## src/rtl/serial_addsub.sv

```systemverilog
// serial_addsub -- digit-serial adder/subtractor.
//
// Adds or subtracts two WIDTH-bit operands DIGIT bits per clock, LSB digit
// first. Subtraction is a + ~b + 1: the second operand is inverted when it is
// latched and the carry is preset to 1. The result and flags are registered
// when the last digit has been processed and held until the next completion.
//
// Parameters
//   WIDTH  operand/result width in bits (>= 2)
//   DIGIT  bits processed per clock; WIDTH must be a multiple of DIGIT
//
// Ports
//   clk     in   clock, rising edge active
//   rst     in   asynchronous active-high reset
//   start   in   request a new operation (ignored while busy)
//   mode    in   0 = a + b, 1 = a - b (sampled with start)
//   a, b    in   operands (sampled with start)
//   busy    out  operation in progress
//   done    out  one-cycle pulse when result/flags are valid
//   result  out  sum or difference modulo 2^WIDTH
//   c_out   out  final carry (subtract: 1 = no borrow)
//   ovf     out  two's-complement signed overflow
//   zero    out  result == 0
module serial_addsub #(
  parameter int WIDTH = 8,
  parameter int DIGIT = 1
) (
  input  logic             clk,
  input  logic             rst,
  input  logic             start,
  input  logic             mode,
  input  logic [WIDTH-1:0] a,
  input  logic [WIDTH-1:0] b,
  output logic             busy,
  output logic             done,
  output logic [WIDTH-1:0] result,
  output logic             c_out,
  output logic             ovf,
  output logic             zero
);

  localparam int STEPS = WIDTH / DIGIT;
  localparam int CNT_W = (STEPS > 1) ? $clog2(STEPS) : 1;
  localparam logic [CNT_W-1:0] LAST = CNT_W'(STEPS - 1);

  typedef enum logic [1:0] {
    IDLE = 2'd0,
    RUN  = 2'd1,
    DONE = 2'd2
  } state_t;

  // Ripple-adds one digit. Returns {carry into the top bit, carry out, sum};
  // on the final digit the first field is the carry into the word MSB,
  // which the overflow flag needs.
  function automatic logic [DIGIT+1:0] digit_add(
    input logic [DIGIT-1:0] x,
    input logic [DIGIT-1:0] y,
    input logic             cin
  );
    logic             c;
    logic             c_top;
    logic [DIGIT-1:0] s;
    c     = cin;
    c_top = cin;
    s     = '0;
    for (int i = 0; i < DIGIT; i++) begin
      c_top = c;
      s[i]  = x[i] ^ y[i] ^ c;
      c     = (x[i] & y[i]) | (c & (x[i] ^ y[i]));
    end
    return {c_top, c, s};
  endfunction

  state_t             state_q, state_d;
  logic [WIDTH-1:0]   a_q, a_d;
  logic [WIDTH-1:0]   b_q, b_d;
  logic [WIDTH-1:0]   acc_q, acc_d;
  logic               carry_q, carry_d;
  logic [CNT_W-1:0]   cnt_q, cnt_d;
  logic [WIDTH-1:0]   result_q, result_d;
  logic               c_out_q, c_out_d;
  logic               ovf_q, ovf_d;
  logic               zero_q, zero_d;

  logic [DIGIT+1:0]   dsum;
  logic [WIDTH-1:0]   acc_shift;
  logic               accept;
  logic               last_step;

  assign dsum = digit_add(a_q[DIGIT-1:0], b_q[DIGIT-1:0], carry_q);

  // New sum digit enters at the MSB end; after STEPS shifts the first digit
  // has reached bit 0 and acc holds the full word.
  assign acc_shift = (acc_q >> DIGIT) | (WIDTH'(dsum[DIGIT-1:0]) << (WIDTH - DIGIT));

  assign accept    = start && ((state_q == IDLE) || (state_q == DONE));
  assign last_step = (state_q == RUN) && (cnt_q == LAST);

  // State register
  always_ff @(posedge clk or posedge rst) begin
    if (rst) begin
      state_q <= IDLE;
    end else begin
      state_q <= state_d;
    end
  end

  // Next-state logic
  always_comb begin
    state_d = state_q;
    case (state_q)
      IDLE:    if (start) state_d = RUN;
      RUN:     if (cnt_q == LAST) state_d = DONE;
      DONE:    state_d = start ? RUN : IDLE;
      default: state_d = IDLE;
    endcase
  end

  // FSM outputs
  always_comb begin
    busy = (state_q == RUN);
    done = (state_q == DONE);
  end

  // Datapath next-state
  always_comb begin
    a_d      = a_q;
    b_d      = b_q;
    acc_d    = acc_q;
    carry_d  = carry_q;
    cnt_d    = cnt_q;
    result_d = result_q;
    c_out_d  = c_out_q;
    ovf_d    = ovf_q;
    zero_d   = zero_q;
    if (accept) begin
      a_d     = a;
      b_d     = b ^ {WIDTH{mode}};
      carry_d = mode;
      cnt_d   = '0;
      acc_d   = '0;
    end else if (state_q == RUN) begin
      a_d     = a_q >> DIGIT;
      b_d     = b_q >> DIGIT;
      acc_d   = acc_shift;
      carry_d = dsum[DIGIT];
      cnt_d   = cnt_q + CNT_W'(1);
      if (last_step) begin
        result_d = acc_shift;
        c_out_d  = dsum[DIGIT];
        ovf_d    = dsum[DIGIT+1] ^ dsum[DIGIT];
        zero_d   = (acc_shift == '0);
      end
    end
  end

  // Datapath registers
  always_ff @(posedge clk or posedge rst) begin
    if (rst) begin
      a_q      <= '0;
      b_q      <= '0;
      acc_q    <= '0;
      carry_q  <= 1'b0;
      cnt_q    <= '0;
      result_q <= '0;
      c_out_q  <= 1'b0;
      ovf_q    <= 1'b0;
      zero_q   <= 1'b0;
    end else begin
      a_q      <= a_d;
      b_q      <= b_d;
      acc_q    <= acc_d;
      carry_q  <= carry_d;
      cnt_q    <= cnt_d;
      result_q <= result_d;
      c_out_q  <= c_out_d;
      ovf_q    <= ovf_d;
      zero_q   <= zero_d;
    end
  end

  assign result = result_q;
  assign c_out  = c_out_q;
  assign ovf    = ovf_q;
  assign zero   = zero_q;

endmodule

```

## config.mk

```make
export PLATFORM = ihp-sg13g2
export DESIGN_NAME = serial_addsub
export DESIGN_NICKNAME = d
export VERILOG_FILES = /design/src/rtl/serial_addsub.sv
export SDC_FILE = /design/constraint.sdc
export NUM_CORES = 1
export LEC_CHECK = 0
export ABC_CLOCK_PERIOD_IN_PS = 1800
export BUFFER_PORTS_ARGS = -buffer_cell sg13g2_buf_4
export CORE_MARGIN = 22
export CORE_UTILIZATION = 59
export DETAILED_ROUTE_END_ITERATION = 10
export PLACE_DENSITY = 0.86
export SLEW_MARGIN = 10
export SYNTH_ARGS = -nofsm -noshare
export SYNTH_HDL_FRONTEND = slang
export SYNTH_SLANG_ARGS = --single-unit
```

## constraint.sdc

```tcl
create_clock -name clk -period 1.8 [get_ports clk]
set_input_delay 0.27 -clock clk [delete_from_list [all_inputs] [get_ports clk]]
set_output_delay 0.27 -clock clk [all_outputs]
set_load 0.005 [all_outputs]
```

Yosys cells after proc, flatten, opt, wreduce, memory -nomap -nowiden
Cells that the tools add are included.

Reduce and logical (&&, ||, !) cells: 8. Shifts and indexed selects: 0. Divide/modulo/power cells: 0. $add $sub $neg: 1. Eq/ne operators: 5. Multiplexer cells: 14. Multipliers: 0. Bitwise operators: 9. Magnitude comparators: 0.

Operators by type and width (count): $mux W8 (6); $logic_not A8 Y1 (1); $or A7 B8 Y8 (1); $xor A8 B8 Y8 (1); $mux W3 (2); $pmux W2 S3 (1); $mux W2 (2); $add A3 B1 Y3 const B (1); $eq A3 B3 Y1 const B (1); $mux W1 (3); $reduce_and A3 Y1 (1); $xor A1 B1 Y1 (3); $and A1 B1 Y1 (2); $eq A2 B1 Y1 const B (1); $eq A2 B2 Y1 const B (1); $logic_and A1 B1 Y1 (2); $logic_not A2 Y1 (1); $ne A2 B1 Y1 const B (1); $ne A2 B2 Y1 const B (1); $reduce_and A2 Y1 (1); $reduce_bool A2 Y1 (1); $logic_or A1 B1 Y1 (1); $not A1 Y1 (1); $or A1 B1 Y1 (1).

Latch bits: 0. Memories kept: 0. ROM bits: 0. Register bits: 41. Word-level logic and storage cells: 47. Output and inout port bits: 13. Bits in writable memories: 0.

Logic depth before layout (Yosys ltp)
Gate-level depths: netlist of run 1.

Depth after elaboration: 5. Depth in mapped cells: 6. Gate-level depth less buffers: 4.

Worst setup path after synthesis of run 1
OpenSTA, ideal clock, no wires.

Path kind: register -> register. From: register cnt_q[0]. To: register result_q[7], in the netlist result[7]. Cell stages (with the launch flop): 5. Buffers on the path: 1. Period minus slack after synthesis: 0.872 ns. Arrival: 0.750 ns. Required time: 1.678 ns. Setup time: 0.122 ns. Path slack: 0.928 ns. Path through: dfrbpq_1 -> nand3_1 -> nor3_2 -> buf_8 -> mux2_1.

Word-level cells in the longest chain between the ends: 3.

RTL lines: start, declared (line 79) `logic [CNT_W-1:0] cnt_q, cnt_d;`; start signal, assigned (line 174) `cnt_q <= cnt_d;`; $eq A3 B3 Y1 (line 97) `assign last_step = (state_q == RUN) && (cnt_q == LAST);`; $logic_and A1 B1 Y1 (line 97); $reduce_and A3 Y1 (no source line); end signal, assigned (line 175) `result_q <= result_d;`; end, declared (line 80) `logic [WIDTH-1:0] result_q, result_d;`.

No other way between the ends. A chain may end at the register's enable or synchronous reset.

Worst setup path after layout of run 1
From: register state_q[0]. To: output busy.

Word-level cells in the longest chain between the ends: 1.

RTL lines: start, declared (line 74) `state_t state_q, state_d;`; start signal, assigned (line 104) `state_q <= state_d;`; $eq A2 B1 Y1 (line 121) `busy = (state_q == RUN);`; end, declared (line 34) `output logic busy,`.

No other way between the ends.

==> results.tsv, run 1 <==
metric	value	unit
CTS-repair resized insts	0	
Pwr Density	791	mW/mm²
first-pass detailed-route iteration total	4	
Rel. slew slack	0.874	
global placer's final weighted congestion	0.509	
clock edge transition at the registers on the reported setup and hold paths	40	ps
routed via count divided by cell count	5.90	
floorplan die height	119	µm
transition at the pin with the smallest max-transition slack	316	ps
H-tree Lvls	3	
cell taking the most area after synthesis	sg13g2_dfrbpq_1	
cell-by-cell trace of the critical path	nor2b_2 -> buf_1 -> buf_4	
detailed-placement wirelength estimate	4260	µm
Static Leak	117	nW
most common cell in the synthesized netlist	sg13g2_dfrbpq_1	
library cell contributing the largest single delay on the critical path	sg13g2_dfrbpq_1	
area growth from synthesis to layout	18.1	%
total number of clock tree sinks	40	
number of antenna violations at the first check in global routing	0	
register bit total from synthesis	40	
post-route setup TNS	0	ps
starting density of the core	0.619	
Num CTS Buffers	9	
Routed Antenna Nets	0	
result of the run	finished, final reports clean	
total vias in the final route	1257	
post-synth design cell area	0.00331	mm²
gate count after technology mapping	164	
setup clock skew after layout	3.90	ps
die outline area	0.0141	mm²
Arrival @ worst endpoint	1010	ps
Hold-fix buffers, CTS	0	
share of post-route cells with drive strength above 1	0.221	
wire length of the first global-routing pass	8520	µm
worst min path class	input pin to flop	
shortest clock period the worst path allows after layout	1280	ps
cells taking the most area after synthesis	sg13g2_dfrbpq_1 (59%), sg13g2_mux2_1 (8.8%), sg13g2_nand2_1 (5.5%)	
DRC Markers	0	
Synth Net Count	184	
Final Max Slew Viols	0	
PnR worst setup slack	522	ps
CTS tree	built	
number of maximum-capacitance constraint violations	0	
register cell area after layout	0.00196	mm²
number of fill cells in the layout	237	
delay of the slowest critical-path stage	220	ps
detail-routed net length per standard cell	25.2	µm
Largest delay share family, worst path	buffers and inverters	
sort of element at the start of the critical path	flop	
largest net degree at the start of global routing	9	
Buf+Inv Stages, Crit Path	2	
multi-input combinational cell area	0.00117	mm²
Fmax achieved	783	MHz
# setup viols final	0	
maximum root-to-sink buffer count	2	
register-to-register setup slack	600	ps
Data required, critical path	1530	ps
commonest cells in the netlist	sg13g2_dfrbpq_1 (40), sg13g2_nand2_1 (25), sg13g2_mux2_1 (16)	
setup repair after global routing missed its margin	no	
number of global-route vias before repair	1329	
final-stage net count	235	
placeable core region	0.00534	mm²
later-pin clock latency in the skew report	220	ps
count of different cell masters after synthesis	25	
Crit Path Max Fanout	8	
Iter 0 DRT Violations	63	
overall track demand over capacity in global routing	0.0558	
count of yosys warnings during synthesis	1	
global route overflow	0	
Row Count	19	
Post-CTS Setup Repair Bufs	0	
Hold Vio Cnt, Final	0	
root buffer selected by CTS	sg13g2_buf_4	
type of destination of the critical path	output pin	
Setup WS pre-CTS	601	ps
number of max-fanout violations in the final report	0	
synthesized area per cell	20.2	µm²
Max IR drop VDD	5.33	mV
Yosys top cell area share	0.592	
top-level port count	33	
leading register cell type out of synthesis	sg13g2_dfrbpq_1	
type of the setup path with the least slack	flop to output pin	
final wirelength	5360	µm
fin crit share	0.710	
register area share after synthesis	0.592	
number of buffers inserted by port buffering	32	
die extent in x	119	µm
antenna diode count	0	
number of tap cells inserted	0	
-- layout make-up --
type / instances / share of cell area
inverters: 12 / 0.0167
repair buffers: 48 / 0.149
clock buffers: 9 / 0.0334
multi-input cells: 104 / 0.300
flip-flops and latches: 40 / 0.501
-- metal layers --
metal / up-vias / routed length, µm / track usage
Metal5: - / 0 / 0
Metal4: 0 / 128 / 0.00102
Metal3: 18 / 2120 / 0.0759
Metal2: 549 / 3110 / 0.157
Metal1: 690 / - / -
-- worst register-to-register path: stages, from the launching register on --
cell and delay, ps:
sg13g2_dfrbpq_1 230, sg13g2_nand3_1 140, sg13g2_nor3_2 290, sg13g2_buf_1 220, sg13g2_mux2_2 210
-- sequential cells by signal, summed over array words and instances, names as in the netlist --
| signal | flops |
|---|---|
| cnt_q | 3 |
| acc_q | 7 |
| result | 8 |
| state_q | 2 |
| a_q | 8 |
| carry_q | 1 |
| zero | 1 |
| b_q | 8 |
| c_out | 1 |
| ovf | 1 |
-- power breakdown --
part / switching [W] / internal (W) / total [W]
Combinational: 0.000378 / 0.000451 / 0.000829
Clock: 0.000185 / 0.000183 / 0.000368
Sequential: 0.000167 / 0.00173 / 0.00189
Total: 0.000730 / 0.00236 / 0.00309
-- path summary, 6_finish.rpt --
check,to,depth (start not counted),start
setup / recovery,busy,3,state_q[0]
hold / removal,a_q[2],3,a[2]
setup reg to reg,result[6],4,cnt_q[0]
hold reg to reg,a_q[2],2,a_q[2]
max in group asynchronous,result[0],4,rst
min in group asynchronous,a_q[4],2,rst
-- cells by family (layout without fill, tap and decap cells) --
| logic type | after synthesis | after routing | share of synthesized area |
|---|---|---|---|
| buffers and inverters | 20 | 69 | 0.0537 |
| AOI/OAI and AO/OA | 29 | 29 | 0.0903 |
| DFF | 40 | 40 | 0.592 |
| and+or+nand+nor | 45 | 45 | 0.113 |
| xor gates and xnor gates | 13 | 13 | 0.0570 |
| muxes | 17 | 17 | 0.0938 |
-- placed cells by master, fill, tap and decap left out --
cell / Yosys / final
sg13g2_a22oi_1: 15 / 15
sg13g2_nand2_2: 1 / 1
sg13g2_mux2_1: 16 / 16
sg13g2_buf_4: 0 / 41
sg13g2_nor3_1: 1 / 1
sg13g2_dfrbpq_1: 40 / 40
sg13g2_mux2_2: 1 / 1
sg13g2_nor3_2: 1 / 1
sg13g2_inv_1: 12 / 12
sg13g2_nor4_1: 1 / 1
sg13g2_o21ai_1: 10 / 10
sg13g2_buf_1: 2 / 16
sg13g2_a21oi_1: 2 / 2
sg13g2_nor2_1: 5 / 5
sg13g2_xor2_1: 2 / 2
sg13g2_xnor2_1: 11 / 11
sg13g2_nor2_2: 1 / 1
sg13g2_a21o_1: 1 / 1
sg13g2_nor2b_1: 1 / 1
sg13g2_a221oi_1: 1 / 1
sg13g2_nand2_1: 25 / 25
sg13g2_nand2b_1: 3 / 3
sg13g2_nor2b_2: 2 / 2
sg13g2_nand3_1: 4 / 4
-- stage by stage --
step	power [W]	cells	utilization	hold slack (ps)	area, µm²
floorplan	0.00247	164	-	262	3310
CTS	0.00312	213	0.731	237	3910
detailed placement	0.00275	204	0.707	282	3780
global placement	0.00269	204	0.707	277	3780
finish	0.00309	213	0.731	246	3910
global route	0.00325	213	0.731	230	3910
Note: power is estimated with default switching activity, not from simulation.
==> run 2: changes to the inputs <==
Settings changed: ABC_AREA from default to 1, ABC_CLOCK_PERIOD_IN_PS 1800 to 1120, CORE_UTILIZATION 59 to 50, PLACE_DENSITY 0.86 to 0.77.
Clock period 1.8 ns to 1.12 ns, I/O delays scaled along.
==> run 2 against run 1 <==
  * Sequential share of layout area decreased by 1.1 points
  * Synthesized area increased by 0.93%
  * Cell count increased by 18%
  * Non-clock buffer count increased by 1
  * Largest power group unchanged
  * Worst hold slack got worse by 130 ps
  * Critical path type is now flop to flop
==> results.tsv, run 2 <==
metric	value	unit	change
number of cells on the worst hold path	3		unchanged
cell taking the most area after synthesis	sg13g2_dfrbpq_1		
leading register cell type out of synthesis	sg13g2_dfrbpq_1		
Static Leak	174	nW	+49%
antenna diode count	0		unchanged
Crit Path Max Fanout	6		-2
worst min path class	input pin to flop		
number of global-route vias before repair	1529		+15%
shortest clock period the worst path allows after layout	985	ps	
Iter 0 DRT Violations	51		-19%
Crit Reg-Reg Startpoint	state_q[0]		
register-to-register setup slack	140	ps	-460 ps
share of post-route cells with drive strength above 1	0.231		+0.0104
commonest non-fill, non-tap cells in the layout	sg13g2_buf_4 (43), sg13g2_dfrbpq_1 (40), sg13g2_nand2_1 (39)		
routed via count divided by cell count	5.60		-5.1%
global route overflow	0		unchanged
number of buffers inserted by port buffering	32		unchanged
Hold Vio Cnt, Final	0		unchanged
type of the setup path with the least slack	flop to flop		
maximum root-to-sink buffer count	2		unchanged
Row Count	21		+2
Max IR drop VDD	7.32	mV	+37%
Arrival @ worst endpoint	1080	ps	+70 ps
starting density of the core	0.516		-0.104
transition at the pin with the smallest max-transition slack	219	ps	-96.8 ps
Yosys top cell area share	0.587		-0.00552
setup repair after global routing missed its margin	no		
cell type with the highest occurrence count on the critical path	sg13g2_buf_1		
number of fill cells in the layout	363		+53%
die outline area	0.0158	mm²	+12%
result of the run	finished, final reports clean		
register area share after synthesis	0.587		-0.00552
Pwr Density	1250	mW/mm²	+58%
H-tree Lvls	3		unchanged
later-pin clock latency in the skew report	220	ps	about the same
DRC Markers	0		unchanged
overall track demand over capacity in global routing	0.0526		-0.00321
destination of the worst hold path	a_q[7]		
startpoint of the most critical hold path	a[7]		
placeable core region	0.00648	mm²	+21%
number of antenna violations at the first check in global routing	0		unchanged
count of non-filler cells in the finished layout	251		+18%
library cell contributing the largest single delay on the critical path	sg13g2_dfrbpq_1		
die extent in x	126	µm	+5.8%
floorplan die height	126	µm	+5.8%
final wirelength	5380	µm	+0.39%
Final Max Slew Viols	0		unchanged
gate count after technology mapping	201		+23%
largest net degree at the start of global routing	9		unchanged
Rel. slew slack	0.913		+0.0386
CTS tree	built		
synthesized area per cell	16.6	µm²	-18%
cell-by-cell trace of the critical path	nand2_2 -> inv_2 -> buf_1 -> buf_1 -> a21oi_1 -> o21ai_1		
fin crit share	0.879		
first-pass detailed-route iteration total	4		unchanged
Data required, critical path	1220	ps	-310 ps
clock edge transition at the registers on the reported setup and hold paths	40	ps	about the same
Hold-fix buffers, CTS	0		unchanged
delay of the slowest critical-path stage	200	ps	-20 ps
total power after layout	0.00500	W	+62%
most common library cell in the layout ignoring fill and taps	sg13g2_buf_4		
length in cells of the worst reg-to-reg path	6		+2
Synth Net Count	221		+20%
most common cell in the synthesized netlist	sg13g2_dfrbpq_1		
Largest delay share family, worst path	buffers and inverters		
post-synth design cell area	0.00334	mm²	+0.93%
# setup viols final	0		unchanged
count of yosys warnings during synthesis	1		unchanged
root buffer selected by CTS	sg13g2_buf_4		
top-level port count	33		unchanged
total vias in the final route	1405		+12%
sort of element at the start of the critical path	flop		
wire length of the first global-routing pass	9080	µm	+6.5%
cells taking the most area after synthesis	sg13g2_dfrbpq_1 (59%), sg13g2_o21ai_1 (9.2%), sg13g2_nand2_1 (8.5%)		
total number of clock tree sinks	40		unchanged
final-stage net count	273		+16%
number of tap cells inserted	0		unchanged
register bit total from synthesis	40		unchanged
detailed-placement wirelength estimate	4270	µm	about the same
commonest cells in the netlist	sg13g2_dfrbpq_1 (40), sg13g2_nand2_1 (39), sg13g2_o21ai_1 (34)		
number of maximum-capacitance constraint violations	0		unchanged
Fmax achieved	1020	MHz	
count of different cell masters after synthesis	19		-24%
Post-CTS Setup Repair Bufs	0		unchanged
post-route setup TNS	0	ps	unchanged
type of destination of the critical path	flop		
detail-routed net length per standard cell	21.4	µm	-15%
placed instance count	242		+19%
Num CTS Buffers	9		unchanged
area growth from synthesis to layout	19.6	%	
global placer's final weighted congestion	0.493		-3.1%
Buf+Inv Stages, Crit Path	3		+1
endpoint of the lowest-slack register-to-register path	b_q[2]		
setup clock skew after layout	2.80	ps	-1.11 ps
Routed Antenna Nets	0		unchanged
number of max-fanout violations in the final report	0		unchanged
==> run 2: power breakdown <==
| part | internal, W | switching [W] | total (W) |
|---|---|---|---|
| clock network | 0.000294 | 0.000290 | 0.000584 |
| logic | 0.000615 | 0.000787 | 0.00140 |
| registers | 0.00281 | 0.000212 | 0.00302 |
| total | 0.00371 | 0.00129 | 0.00500 |
==> run 2: logic make-up after synthesis <==
| kind of cell | Yosys count | synth area share |
|---|---|---|
| flip-flops | 40 | 0.587 |
| AND/OR/NAND/NOR | 64 | 0.152 |
| AO/OA/AOI/OAI | 55 | 0.154 |
| buffers and inverters | 35 | 0.0777 |
| XOR/XNOR | 7 | 0.0304 |
==> run 2: cell type report <==
| type | instances | area [µm²] | share of cell area |
|---|---|---|---|
| clock buffers | 9 | 131 | 0.0327 |
| flip-flops and latches | 40 | 1960 | 0.491 |
| repair buffers | 49 | 624 | 0.156 |
| inverters | 27 | 158 | 0.0395 |
| multi-input cells | 126 | 1120 | 0.281 |
==> run 2: worst max path at each step <==
stage | from | endpoint | slack, ps | cells past startpoint
6_report | state_q[0] | b_q[2] | 140 | 6
3_3_place_gp | state_q[0] | a_q[2] | 160 | 6
2_1_floorplan | rst | a_q[0] | 50 | 1
4_1_cts | state_q[0] | a_q[4] | 70 | 6
3_5_place_dp | state_q[0] | a_q[4] | 80 | 6
5_1_grt | state_q[0] | b_q[1] | 10 | 6
==> run 2: timing repair <==
action                     in CTS  in global routing
setup endpoints to repair       0                  7
hold endpoints to repair        0                  0
gates resized for setup         0                  1
==> run 2: through the flow <==
stage                      util  cell area, µm²  hold WS (ps)  setup WS, ps
after floorplan               -            3340           267          47.7
after detailed placement  0.596            3860           284          83.8
after global routing      0.617            3990           105          11.3
after global placement    0.596            3860           279           162
final                     0.617            3990           115           135
after CTS                 0.616            3990           104          68.6
==> run 2: metal layers <==
layer	GRT usage	up-vias	routed length [µm]
Metal5	0	-	0
Metal4	0	0	92
Metal3	0.0844	12	2480
Metal2	0.132	605	2810
Metal1	-	788	-
==> run 2: worst register-to-register path, stage by stage (launching register included) <==
cell and delay, ps:
sg13g2_dfrbpq_1 200, sg13g2_nand2_2 120, sg13g2_inv_2 90, sg13g2_buf_1 140, sg13g2_buf_1 140, sg13g2_a21oi_1 80
sg13g2_o21ai_1 90
==> run 3: changes to the inputs <==
Settings changed: CORE_MARGIN 22 to 25.
==> run 3 against run 2 <==
  * Sequential power barely moved
  * Combinational power hardly changed
  * Maximum frequency grew 2.8%
  * Register-to-register slack improved by 30 ps
  * Critical path type unchanged
  * Highest routed layer unchanged
  * Via count rose by 0.28%
  * Power decreased by 0.12%
  * Count of clock-buffer cells in the layout is the same
  * Routed wire length rose by 3.0%
  * Largest cell class unchanged
==> results.tsv, run 3 (synthesis results as in run 2) <==
metric	value	unit	change
Crit Path Max Fanout	8		+2
delay of the slowest critical-path stage	210	ps	about the same
final-stage net count	273		unchanged
CTS tree	built		
worst min path class	input pin to flop		
Static Leak	177	nW	+1.6%
Max IR drop VDD	8.97	mV	+23%
detail-routed net length per standard cell	22.1	µm	+3.0%
Pwr Density	1260	mW/mm²	+0.75%
Detail Route Metal4 WL	87	µm	-5.4%
commonest non-fill, non-tap cells in the layout	sg13g2_buf_4 (41), sg13g2_dfrbpq_1 (40), sg13g2_nand2_1 (39)		
H-tree Lvls	3		unchanged
cell type with the highest occurrence count on the critical path	sg13g2_nand2_2		
Hold Vio Cnt, Final	0		unchanged
Iter 0 DRT Violations	45		-12%
Data required, critical path	1210	ps	about the same
shortest clock period the worst path allows after layout	958	ps	-26.5 ps
clock edge transition at the registers on the reported setup and hold paths	40	ps	about the same
endpoint of the worst setup timing path	result[2]		
Row Count	21		unchanged
Buf+Inv Stages, Crit Path	2		-1
placed instance count	242		unchanged
number of maximum-capacitance constraint violations	0		unchanged
number of buffers inserted by port buffering	32		unchanged
wire length of the first global-routing pass	8960	µm	-1.4%
total vias in the final route	1409		+0.28%
result of the run	finished, final reports clean		
library cell contributing the largest single delay on the critical path	sg13g2_dfrbpq_1		
number of max-fanout violations in the final report	0		unchanged
fin crit share	0.856		-0.0237
sort of element at the start of the critical path	flop		
Num CTS Buffers	9		unchanged
most common library cell in the layout ignoring fill and taps	sg13g2_buf_4		
PnR worst setup slack	162	ps	+26.5 ps
register-to-register setup slack	160	ps	+30 ps
number of fill cells in the layout	347		-4.4%
Setup WS pre-CTS	171	ps	+86.8 ps
Post-CTS Setup Repair Bufs	0		unchanged
transition at the pin with the smallest max-transition slack	239	ps	+20.0 ps
number of global-route vias before repair	1493		-2.4%
final wirelength	5540	µm	+3.0%
number of antenna violations at the first check in global routing	0		unchanged
antenna diode count	0		unchanged
Largest delay share family, worst path	buffers and inverters		
number of tap cells inserted	0		unchanged
total number of clock tree sinks	40		unchanged
first-pass detailed-route iteration total	4		unchanged
Final Cell Area	0.00396	mm²	-0.86%
Fmax achieved	1040	MHz	+2.8%
setup clock skew after layout	2.68	ps	-0.122 ps
WL Metal3	2570	µm	+3.8%
global route overflow	0		unchanged
Routed Antenna Nets	0		unchanged
count of cell instances traversed by the critical path	5		-1
type of destination of the critical path	flop		
Arrival @ worst endpoint	1050	ps	-30 ps
setup repair after global routing missed its margin	no		
maximum root-to-sink buffer count	2		unchanged
wire length on Metal2	2880	µm	+2.7%
cell-by-cell trace of the critical path	nand2_2 -> inv_2 -> nand2_2 -> buf_1 -> o21ai_1		
die extent in x	132	µm	+4.8%
placeable core region	0.00644	mm²	-0.59%
global placer's final weighted congestion	0.501		+1.6%
detailed-placement wirelength estimate	4280	µm	+0.26%
share of post-route cells with drive strength above 1	0.211		-0.0199
endpoint of the lowest-slack register-to-register path	result[2]		
die outline area	0.0174	mm²	+9.8%
length in cells of the worst reg-to-reg path	5		-1
floorplan die height	132	µm	+4.8%
type of the setup path with the least slack	flop to flop		
DRC Markers	0		unchanged
Crit Reg-Reg Startpoint	state_q[0]		
launching instance or port of the critical path	state_q[0]		
CTS-repair resized insts	0		unchanged
routed via count divided by cell count	5.61		+0.28%
Hold-fix buffers, CTS	0		unchanged
largest net degree at the start of global routing	9		unchanged
top-level port count	33		unchanged
count of non-filler cells in the finished layout	251		unchanged
Rel. slew slack	0.905		-0.00798
starting density of the core	0.519		+0.00305
root buffer selected by CTS	sg13g2_buf_4		
later-pin clock latency in the skew report	220	ps	about the same
overall track demand over capacity in global routing	0.0467		-0.00597
Final Max Slew Viols	0		unchanged
# setup viols final	0		unchanged
area growth from synthesis to layout	18.5	%	
placed instance area	0.00383	mm²	-0.85%
post-route setup TNS	0	ps	unchanged
## run 3: changes by cell type in the layout (fill, tap and decap cells not counted)
cell / before / now
sg13g2_buf_4: 43 / 41
sg13g2_buf_8: 1 / 0
sg13g2_buf_1: 11 / 16
sg13g2_buf_2: 3 / 1
## run 3: tightest hold or removal path, delay by kind of cell
| kind | cells | cell delay (ps) |
|---|---|---|
| compound gates | 1 | 50 |
| buf+inv | 2 | 90 |
## run 3: layout make-up
cell class | instances | area (µm²) | share of cell area
sequential | 40 | 1960 | 0.495
multi-input combinational | 126 | 1120 | 0.283
timing repair buffer | 49 | 590 | 0.149
inverter | 27 | 158 | 0.0399
clock buffer | 9 | 131 | 0.0330
## run 3: where the power goes
part	internal (W)	total (W)	switching [W]
Clock	0.000294	0.000597	0.000303
Combinational	0.000587	0.00138	0.000791
Sequential	0.00281	0.00302	0.000216
## run 3: how the worst min path moves through the flow
stage	startpoint	end	depth (start not counted)
final	a[7]	a_q[7]	3
after global routing	a[7]	a_q[7]	3
after CTS	a[7]	a_q[7]	3
after detailed placement	result[4]	result[4]	2
after global placement	acc_q[4]	acc_q[4]	2
after floorplan	acc_q[4]	acc_q[4]	2
## run 3: stage by stage
stage | hold WS [ps] | total power [W] | util
floorplan | 267 | 0.00396 | -
global placement | 279 | 0.00440 | 0.595
detailed placement | 284 | 0.00445 | 0.595
CTS | 109 | 0.00504 | 0.615
global route | 89.8 | 0.00533 | 0.615
finish | 118 | 0.00500 | 0.615
## run 3: layer usage
layer   up-vias  global-route usage  part of all wire
Metal1      789                   -                 -
Metal2      610               0.116              0.52
Metal3       10              0.0754              0.46
Metal4        0                   0             0.016
Metal5        -                   0                 0
